$ cat src/rtl/mux_4to1.sv
// Registered 4-to-1 operand/result selector.
// One of four WIDTH-bit inputs is chosen by sel and registered on the next
// rising edge, together with a valid flag and an echo of the select.
// Every output comes straight from a flop, so no input reaches an output
// without passing through a clock edge.
module mux_4to1 #(
    parameter int WIDTH = 32
) (
    input  logic             clk,
    input  logic             rst,
    input  logic             en,
    input  logic [WIDTH-1:0] in0,
    input  logic [WIDTH-1:0] in1,
    input  logic [WIDTH-1:0] in2,
    input  logic [WIDTH-1:0] in3,
    input  logic [1:0]       sel,
    output logic [WIDTH-1:0] out,
    output logic             out_valid,
    output logic [1:0]       sel_q
);

    logic [WIDTH-1:0] mux_d;

    // Select the data for the output register; all four codes are legal.
    always_comb begin
        mux_d = in0;
        case (sel)
            2'd0: mux_d = in0;
            2'd1: mux_d = in1;
            2'd2: mux_d = in2;
            2'd3: mux_d = in3;
            default: mux_d = in0;
        endcase
    end

    // Output registers: reset wins over enable, and en=0 holds the last capture.
    always_ff @(posedge clk) begin
        if (rst) begin
            out       <= '0;
            out_valid <= 1'b0;
            sel_q     <= 2'd0;
        end else if (en) begin
            out       <= mux_d;
            out_valid <= 1'b1;
            sel_q     <= sel;
        end
    end

endmodule

$ cat config.mk
export PLATFORM = ihp-sg13g2
export DESIGN_NAME = mux_4to1
export DESIGN_NICKNAME = d
export VERILOG_FILES = /design/src/rtl/mux_4to1.sv
export SDC_FILE = /design/constraint.sdc
export NUM_CORES = 1
export LEC_CHECK = 0
export ABC_CLOCK_PERIOD_IN_PS = 1100
export BUFFER_PORTS_ARGS = -buffer_cell sg13g2_buf_2
export CORE_AREA = 18 18 117 120
export CTS_CLUSTER_DIAMETER = 100
export CTS_CLUSTER_SIZE = 8
export DETAILED_ROUTE_END_ITERATION = 10
export DIE_AREA = 0 0 135 138
export PLACE_DENSITY = 0.81
export SYNTH_ARGS = -nofsm -noshare
export SYNTH_HDL_FRONTEND = slang
export SYNTH_SLANG_ARGS = --single-unit
$ cat constraint.sdc
create_clock -name clk -period 1.1 [get_ports clk]
set_input_delay 0.22 -clock clk [delete_from_list [all_inputs] [get_ports clk]]
set_output_delay 0.22 -clock clk [all_outputs]
set_load 0.05 [all_outputs]
==> flow_metrics.env, run 1 <==
export IMPL_grt_pass1_wl_um=20200
export IMPL_cts_resized=0
export IMPL_peakVddDrop_mv=4.28
export IMPL_antenna_found_initial=0
export IMPL_pin_count=168
export IMPL_finalSetupTns_ps=0
export IMPL_worstPathCellList="buf_2 > nand3b_1 > buf_1 > o21ai_1 > nor4_1"
export IMPL_clk_pin_slew_worst_paths_ps=40
export IMPL_path_class="in2reg"
export IMPL_p_per_area_mw_per_mm2=507
export IMPL_finalSetupViolCount=0
export IMPL_path_max_fanout=8
export IMPL_die_h_um=138
export IMPL_yosys_warnings=1
export IMPL_fin_crit_sh_pct=76.5
export IMPL_slew_headroom_pct=92.7
export IMPL_drt_pass1_iterations=4
export IMPL_min_period_ps=842
export IMPL_power_uw=3270
export IMPL_min_path_type="in2reg"
export IMPL_dp_hpwl_um=11500
export IMPL_seqCellArea_mm2=0.00171
export IMPL_status="completed"
export IMPL_cts_root_buf="buf_4"
export IMPL_postCtsHoldBufs=0
export IMPL_cts_htree_levels=3
export IMPL_fp_row_count=26
export IMPL_routed_wl_um=13400
export IMPL_required_ps=1170
export IMPL_metal3_length_um=5170
export IMPL_io_buffers=167
export IMPL_metal4_wirelength_um=614
export IMPL_syn_inst=287
export IMPL_via_count=2843
export IMPL_critPathSlowestCell="buf_1"
export IMPL_wl_metal2_um=7620
export IMPL_nFillCells=553
export IMPL_cts_buffers=9
export IMPL_multi_input_area_mm2=0.00229
export IMPL_nWellTaps=0
export IMPL_gr_total_overflow=0
export IMPL_drv_fanout=0
export IMPL_start_kind="input pin"
export IMPL_slew_violations=0
export IMPL_synthDistinctLibCells=20
export IMPL_worstMarginPinSlew_ps=182
export IMPL_crit_path_max_incr_delay_ps=190
export IMPL_fmax_mhz=1190
export IMPL_rsz0062_at_grt="false"
export IMPL_routabilityCongestion=0.581
export IMPL_track_usage_pct=9.81
export IMPL_clock_sinks=35
export IMPL_drv_cap=0
export IMPL_die_area_mm2=0.0186
export IMPL_syn2layout_area_growth_pct=47.3
export IMPL_hold_viol_final=0
export IMPL_viasPerCell=5.42
export IMPL_initial_utilization_pct=45.3
export IMPL_ctsLongestPathBuffers=2
export IMPL_skew_ps=0
export IMPL_drc=0
export IMPL_critPathArrivalTime_ps=910
export IMPL_nets=655
export IMPL_r2r_setup_slack_ps=500
export IMPL_grt_max_degree=9
export IMPL_cts_tree="built"
export IMPL_clkLatencyLatePin_ps=230
export IMPL_drt_iter0_markers=232
export IMPL_synth_area_mm2=0.00438
export IMPL_p_leak_uw=0.234
export IMPL_ant_nets=0
export IMPL_post_synth_cell_area_avg_um2=15.3
export IMPL_ys_ff_latch=35
export IMPL_crit_path_end_kind="flip-flop"
export IMPL_n_antenna_cell=0
export IMPL_first_global_vias=2907
export IMPL_cp_num_buf_inv=2
export IMPL_drt_wirelength_per_cell_um=25.5
export IMPL_chipWidth_um=135
export IMPL_path_delay_family="buffers and inverters"
export IMPL_postCtsSetupRepairBufs=0
export IMPL_drive_gt1_share_pct=37.7
export IMPL_ys_seq_area_share_pct=39.2
export IMPL_core_mm2=0.00967
==> cell usage in the layout (no fill, tap or decap) <==
master,count
inv_1,7
dfrbpq_1,35
tiehi,35
o21ai_1,32
nand2b_1,22
nor4_2,1
nor4_1,31
nand3b_1,1
a21oi_1,2
or2_1,19
nor2_1,47
nor3_1,32
buf_8,7
nand3_1,1
mux2_1,32
buf_1,29
buf_4,10
nand2_1,2
buf_2,180
==> worst reg2reg max path: cells and delay by family (launching register included) <==
| family | cells | stage delay (ps) |
|---|---|---|
| AND/OR/NAND/NOR | 2 | 200 |
| AO/OA/AOI/OAI | 1 | 60 |
| flip-flops | 1 | 190 |
==> area by class of cell <==
class                   instances  share of cell area [%]
clock buffers                   9                    2.03
tie cells                      35                    3.94
inverters                       2                   0.169
multi-input cells             222                    35.5
clock inverters                 5                   0.422
repair buffers                217                    31.4
flip-flops and latches         35                    26.6
==> per-stage QoR <==
| step | setup WS, ps | std cells | hold slack [ps] | utilization [%] | instance area (um^2) |
|---|---|---|---|---|---|
| global placement | 90.0 | 511 | 288 | 65.0 | 6290 |
| finish | 258 | 525 | 206 | 66.7 | 6450 |
| global route | 183 | 525 | 186 | 66.7 | 6450 |
| floorplan | 247 | 321 | 280 | - | 4620 |
| CTS | 252 | 525 | 195 | 66.7 | 6450 |
| detailed placement | 4.50 | 511 | 293 | 65.0 | 6290 |
==> kinds of logic after synthesis <==
| group | synth area share, % |
|---|---|
| AND/OR/NAND/NOR | 32.0 |
| flip-flops | 39.2 |
| AO/OA/AOI/OAI | 7.05 |
| multiplexers | 13.3 |
| buffers and inverters | 8.41 |
| other | 0.166 |
==> worst paths after layout <==
| kind | start | endpoint | depth (start not counted) |
|---|---|---|---|
| max | sel[0] | out[9] | 5 |
| min | in3[30] | out[30] | 3 |
| max reg2reg | out[21] | out[21] | 3 |
| min reg2reg | out_valid | out_valid | 2 |
==> metal layers <==
layer | part of all wire (%) | up-vias | global-route usage [%]
Metal5 | 0 | - | 0
Metal4 | 4.6 | 0 | 0
Metal3 | 39 | 103 | 13.6
Metal2 | 57 | 1265 | 27.0
Metal1 | - | 1475 | -
==> Yosys cell counts <==
master	number	share of area, %
nor3_1	32	6.6
buf_8	3	1.6
nand2_1	2	0.33
nor4_2	1	0.50
nor2_1	47	7.8
a21oi_1	2	0.41
mux2_1	32	13
nand3b_1	1	0.29
buf_4	1	0.33
tiehi	1	0.17
buf_2	16	3.3
buf_1	5	0.83
dfrbpq_1	35	39
o21ai_1	32	6.6
buf_16	2	2.1
nand2b_1	22	4.6
nand3_1	1	0.21
inv_1	2	0.25
or2_1	19	3.9
nor4_1	31	7.7
==> power breakdown <==
group,switching [uW],internal (uW)
combinational,421,358
sequential,28.2,1830
clock,321,313
total,770,2500
==> sequential cells by signal, indices dropped and copies added (netlist names) <==
| register | count |
|---|---|
| out | 32 |
| out_valid | 1 |
| sel_q | 2 |
No activity file was read; power rests on OpenSTA's default activity.
==> inputs of run 2 (changes only) <==
--- a/config.mk
+++ b/config.mk
@@ -5,7 +5,7 @@
 export SDC_FILE = /design/constraint.sdc
 export NUM_CORES = 1
 export LEC_CHECK = 0
-export ABC_CLOCK_PERIOD_IN_PS = 1100
+export ABC_CLOCK_PERIOD_IN_PS = 800
 export BUFFER_PORTS_ARGS = -buffer_cell sg13g2_buf_2
 export CORE_AREA = 18 18 117 120
 export CTS_CLUSTER_DIAMETER = 100
==> constraint.sdc (replaced) <==
create_clock -name clk -period 0.8 [get_ports clk]
set_input_delay 0.16 -clock clk [delete_from_list [all_inputs] [get_ports clk]]
set_output_delay 0.16 -clock clk [all_outputs]
set_load 0.05 [all_outputs]
==> run 2 against run 1 <==
  * Sequential share of layout area is 1.3 points lower
  * Worst setup slack worse by 200 ps
  * Routed wire length is 0.92% higher
  * Critical path depth is 4 lower
  * Largest cell class is now buffers
==> flow_metrics.env, run 2 (synthesized netlist as in run 1, its figures left out) <==
export IMPL_nFillCells=505
export IMPL_nWellTaps=0
export IMPL_syn2layout_area_growth_pct=54.9
export IMPL_switching_share_pct=23.3
export IMPL_cp_num_cells=1
export IMPL_viasPerCell=5.26
export IMPL_clkLatencyLatePin_ps=230
export IMPL_slew_violations=0
export IMPL_status="completed"
export IMPL_rsz0062_at_grt="false"
export IMPL_fin_crit_sh_pct=92.8
export IMPL_reg_largest_list="out: 32 flops, sel_q: 2 flops, out_valid: 1 flops"
export IMPL_grt_max_degree=9
export IMPL_die_h_um=138
export IMPL_power_switching_uw=1060
export IMPL_gr_total_overflow=0
export IMPL_drc=0
export IMPL_path_delay_family="flip-flops"
export IMPL_finalSetupViolCount=0
export IMPL_via_count=2829
export IMPL_grt_pass1_wl_um=20100
export IMPL_n_antenna_cell=0
export IMPL_first_global_vias=2938
export IMPL_min_path_type="in2reg"
export IMPL_pwr_share_clk_pct=18.9
export IMPL_drv_fanout=0
export IMPL_final_common_cell="buf_2"
export IMPL_peakVddDrop_mv=7.85
export IMPL_power_share_combinational_pct=25.1
export IMPL_postCtsHoldBufs=0
export IMPL_drt_pass1_iterations=4
export IMPL_drt_iter0_markers=209
export IMPL_dp_hpwl_um=11700
export IMPL_p_leak_uw=0.227
export IMPL_drive_gt1_share_pct=39.8
export IMPL_worstMarginPinSlew_ps=149
export IMPL_routabilityCongestion=0.572
export IMPL_critPathSlowestCell="dfrbpq_1"
export IMPL_chipWidth_um=135
export IMPL_ant_nets=0
export IMPL_seqCellArea_mm2=0.00171
export IMPL_finalSetupTns_ps=0
export IMPL_critPathArrivalTime_ps=580
export IMPL_nets=668
export IMPL_drt_wirelength_per_cell_um=25.1
export IMPL_hold_depth=3
export IMPL_multi_input_area_mm2=0.00229
export IMPL_pwr_share_seq_pct=55.9
export IMPL_cts_root_buf="buf_4"
export IMPL_fp_row_count=26
export IMPL_clk_pin_slew_worst_paths_ps=50
export IMPL_crit_path_max_incr_delay_ps=200
export IMPL_required_ps=640
export IMPL_start_kind="flip-flop"
export IMPL_core_mm2=0.00967
export IMPL_track_usage_pct=9.80
export IMPL_fmax_mhz=1350
export IMPL_slew_headroom_pct=94.1
export IMPL_cts_htree_levels=3
export IMPL_largest_register_ff_count=32
export IMPL_cts_tree="built"
export IMPL_timing_hold_ws_ps=138
export IMPL_io_buffers=167
export IMPL_cp_num_buf_inv=1
export IMPL_skew_ps=0
export IMPL_routed_wl_um=13500
export IMPL_p_per_area_mw_per_mm2=673
export IMPL_final_util_pct=70.1
export IMPL_ff2ff_path_depth=3
export IMPL_top_register="out"
export IMPL_ctsLongestPathBuffers=2
export IMPL_crit_path_end_kind="output pin"
export IMPL_antenna_found_initial=0
export IMPL_layout_common_cells="buf_2, nor2_1, dfrbpq_1, tiehi"
export IMPL_p_int_uw=3500
export IMPL_min_period_ps=743
export IMPL_pin_count=168
export IMPL_path_max_fanout=2
export IMPL_worstPathCellList="buf_2"
export IMPL_final_cells=538
export IMPL_cts_buffers=9
export IMPL_clock_sinks=35
export IMPL_post_place_cells=524
export IMPL_initial_utilization_pct=45.3
export IMPL_drv_cap=0
export IMPL_path_class="reg2out"
export IMPL_hold_viol_final=0
export IMPL_postCtsSetupRepairBufs=0
export IMPL_power_uw=4570
export IMPL_die_area_mm2=0.0186
[run 2: stage by stage]
step	area (um^2)	setup WS, ps
global route	6780	10.5
finish	6780	57.3
floorplan	4620	6.95
global placement	6620	-109
CTS	6770	34.4
detailed placement	6620	-134
[run 2: layout make-up]
type                       count  area share, %
inverter                       2          0.161
sequential                    35           25.3
tie                           35           3.75
timing repair buffer         230           34.7
multi-input combinational    222           33.7
clock buffer                   9           1.93
clock inverter                 5          0.401
[run 2: metal layers]
layer   vias up  share of wire (%)  track usage [%]  routed length (um)
Metal1     1499                  -                -                   -
Metal2     1248                 58             26.8                7820
Metal3       82                 38             13.3                5120
Metal4        0                4.3            0.538                 586
Metal5        -                  0                0                   0
[run 2: path summary, 6_finish.rpt]
| check | start | to | slack [ps] |
|---|---|---|---|
| worst max-delay path | out[1] | out[1] | 60 |
| worst min-delay path | in2[25] | out[25] | 140 |
| worst max register to register | out[21] | out[21] | 200 |
| worst min register to register | out_valid | out_valid | 300 |
[run 2: power by group through the flow]
| stage | Clock, uW | Combinational (uW) | Sequential (uW) |
|---|---|---|---|
| 2_1_floorplan | 0 | 415 | 2790 |
| 3_3_place_gp | 0 | 1120 | 2580 |
| 3_5_place_dp | 0 | 1140 | 2580 |
| 4_1_cts | 890 | 1150 | 2560 |
| 5_1_grt | 975 | 1230 | 2560 |
| 6_report | 864 | 1150 | 2550 |
[run 2: repair_timing]
action / 4_1_cts / 5_1_grt
endpoints found under the hold margin: 0 / 0
gates resized for setup: 0 / 1
endpoints found under the setup margin: 0 / 1
==> inputs of run 3 (changes only) <==
==> config.mk (replaced) <==
export PLATFORM = ihp-sg13g2
export DESIGN_NAME = mux_4to1
export DESIGN_NICKNAME = d
export VERILOG_FILES = /design/src/rtl/mux_4to1.sv
export SDC_FILE = /design/constraint.sdc
export NUM_CORES = 1
export LEC_CHECK = 0
export ABC_CLOCK_PERIOD_IN_PS = 900
export BUFFER_PORTS_ARGS = -buffer_cell sg13g2_buf_2
export CORE_AREA = 18 18 114 117
export CTS_CLUSTER_DIAMETER = 100
export CTS_CLUSTER_SIZE = 8
export DETAILED_ROUTE_END_ITERATION = 10
export DIE_AREA = 0 0 132 135
export PLACE_DENSITY = 0.86
export SYNTH_ARGS = -nofsm -noshare
export SYNTH_HDL_FRONTEND = slang
export SYNTH_SLANG_ARGS = --single-unit
==> constraint.sdc (replaced) <==
create_clock -name clk -period 0.9 [get_ports clk]
set_input_delay 0.18 -clock clk [delete_from_list [all_inputs] [get_ports clk]]
set_output_delay 0.18 -clock clk [all_outputs]
set_load 0.05 [all_outputs]
==> run 3 against run 2 <==
  * Largest cell class is now multi-input gates
  * Total power shrank 12%
  * Combinational power decreased by 14%
  * First-iteration DRC count shrank 12%
  * Global-route usage grew 0.49 points
  * Largest power group unchanged
  * Clock-buffer cell count is the same
  * Register-to-register slack improved by 120 ps
  * Non-clock buffer count is 11 lower
  * Routed wire length rose by 1.1%
  * Clock power decreased by 12%
  * Cell count fell by 2.0%
  * Sequential power decreased by 11%
  * Flip-flop and latch count unchanged
==> flow_metrics.env, run 3 (synthesized netlist as in run 1, its figures left out) <==
export IMPL_clkLatencyLatePin_ps=220
export IMPL_top_register="out"
export IMPL_post_place_cells=513
export IMPL_routed_wl_um=13700
export IMPL_status="completed"
export IMPL_slew_violations=0
export IMPL_clock_sinks=35
export IMPL_cts_resized=0
export IMPL_first_global_vias=2923
export IMPL_cts_tree="built"
export IMPL_finalSetupTns_ps=0
export IMPL_postCtsSetupRepairBufs=0
export IMPL_pin_count=168
export IMPL_timing_hold_ws_ps=171
export IMPL_slew_headroom_pct=92.8
export IMPL_cp_num_buf_inv=3
export IMPL_n_antenna_cell=0
export IMPL_skew_ps=0
export IMPL_viasPerCell=5.54
export IMPL_finalSetupViolCount=0
export IMPL_start_kind="input pin"
export IMPL_crit_path_max_incr_delay_ps=150
export IMPL_power_switching_uw=944
export IMPL_grt_pass1_wl_um=20200
export IMPL_pwr_share_clk_pct=18.9
export IMPL_critPathSlowestCell="buf_1"
export IMPL_worstPathCellList="buf_2 > buf_8 > nand3b_1 > buf_1 > o21ai_1 > nor4_1"
export IMPL_track_usage_pct=10.3
export IMPL_fmax_mhz=1310
export IMPL_cts_htree_levels=3
export IMPL_postCtsHoldBufs=0
export IMPL_drv_cap=0
export IMPL_core_mm2=0.00903
export IMPL_critPathArrivalTime_ps=840
export IMPL_gr_total_overflow=0
export IMPL_ant_nets=0
export IMPL_cts_buffers=9
export IMPL_initial_utilization_pct=48.5
export IMPL_grt_max_degree=9
export IMPL_nets=657
export IMPL_layout_common_cells="buf_2, nor2_1, dfrbpq_1, tiehi"
export IMPL_routabilityCongestion=0.585
export IMPL_via_count=2922
export IMPL_clk_pin_slew_worst_paths_ps=40
export IMPL_worstMarginPinSlew_ps=181
export IMPL_power_share_combinational_pct=24.6
export IMPL_die_h_um=135
export IMPL_die_area_mm2=0.0178
export IMPL_power_uw=4020
export IMPL_required_ps=980
export IMPL_dp_hpwl_um=11800
export IMPL_path_class="in2reg"
export IMPL_rsz0062_at_grt="false"
export IMPL_fin_crit_sh_pct=84.9
export IMPL_crit_path_end_kind="flip-flop"
export IMPL_path_delay_family="buffers and inverters"
export IMPL_syn2layout_area_growth_pct=49.7
export IMPL_ctsLongestPathBuffers=2
export IMPL_drt_pass1_iterations=5
export IMPL_largest_register_ff_count=32
export IMPL_drt_wirelength_per_cell_um=25.9
export IMPL_dpl_cell_area_mm2=0.00640
export IMPL_p_leak_uw=0.199
export IMPL_p_int_uw=3080
export IMPL_drv_fanout=0
export IMPL_peakVddDrop_mv=5.54
export IMPL_final_cells=527
export IMPL_drt_iter0_markers=184
export IMPL_min_period_ps=764
export IMPL_cts_root_buf="buf_4"
export IMPL_finish_instance_area_mm2=0.00656
export IMPL_nWellTaps=0
export IMPL_nFillCells=442
export IMPL_min_path_type="in2reg"
export IMPL_chipWidth_um=132
export IMPL_fp_row_count=25
export IMPL_path_max_fanout=7
export IMPL_drc=0
export IMPL_p_per_area_mw_per_mm2=613
export IMPL_drive_gt1_share_pct=38.7
export IMPL_reg_largest_list="out: 32 flops, sel_q: 2 flops, out_valid: 1 flops"
export IMPL_final_common_cell="buf_2"
export IMPL_antenna_found_initial=0
export IMPL_io_buffers=167
export IMPL_switching_share_pct=23.5
export IMPL_pwr_share_seq_pct=56.5
export IMPL_hold_viol_final=0
run 3: final cells by class:
class	instances	area, um^2	share of cell area [%]
sequential	35	1710	26.2
clock buffer	9	131	1.99
clock inverter	5	27.2	0.415
inverter	2	10.9	0.166
multi-input combinational	222	2290	34.9
tie	35	254	3.87
timing repair buffer	219	2130	32.5
run 3: worst reg2reg max path: cells and delay by family (launching register included):
family,cells,stage delay [ps]
AOI/OAI and AO/OA,1,50
DFF,1,190
and+or+nand+nor,2,190
run 3: power groups by stage:
| stage | clock [uW] | sequential, uW | combinational (uW) |
|---|---|---|---|
| 3_5_place_dp | 0 | 2290 | 979 |
| 5_1_grt | 840 | 2280 | 1060 |
| 4_1_cts | 778 | 2270 | 984 |
| 2_1_floorplan | 0 | 2480 | 369 |
| 6_report | 760 | 2270 | 988 |
| 3_3_place_gp | 0 | 2290 | 950 |
run 3: layer usage:
metal	GRT usage [%]	vias to the layer above	wire length, um
Metal5	0	-	0
Metal4	0.410	0	593
Metal2	30.3	1330	8000
Metal3	13.1	113	5080
Metal1	-	1479	-
run 3: through the flow:
step	setup slack, ps	util (%)
6_report	136	72.6
5_1_grt	99.6	72.6
4_1_cts	129	72.6
3_5_place_dp	-90.3	70.9
3_3_place_gp	-40.2	70.9
2_1_floorplan	86.9	-
run 3: worst paths after layout:
kind,end,from,depth (start not counted),slack (ps)
hold reg to reg,sel_q[1],sel_q[1],2,310
hold / removal,out[20],in2[20],3,170
setup / recovery,out[26],sel[0],6,140
setup reg to reg,out[21],out[21],3,320
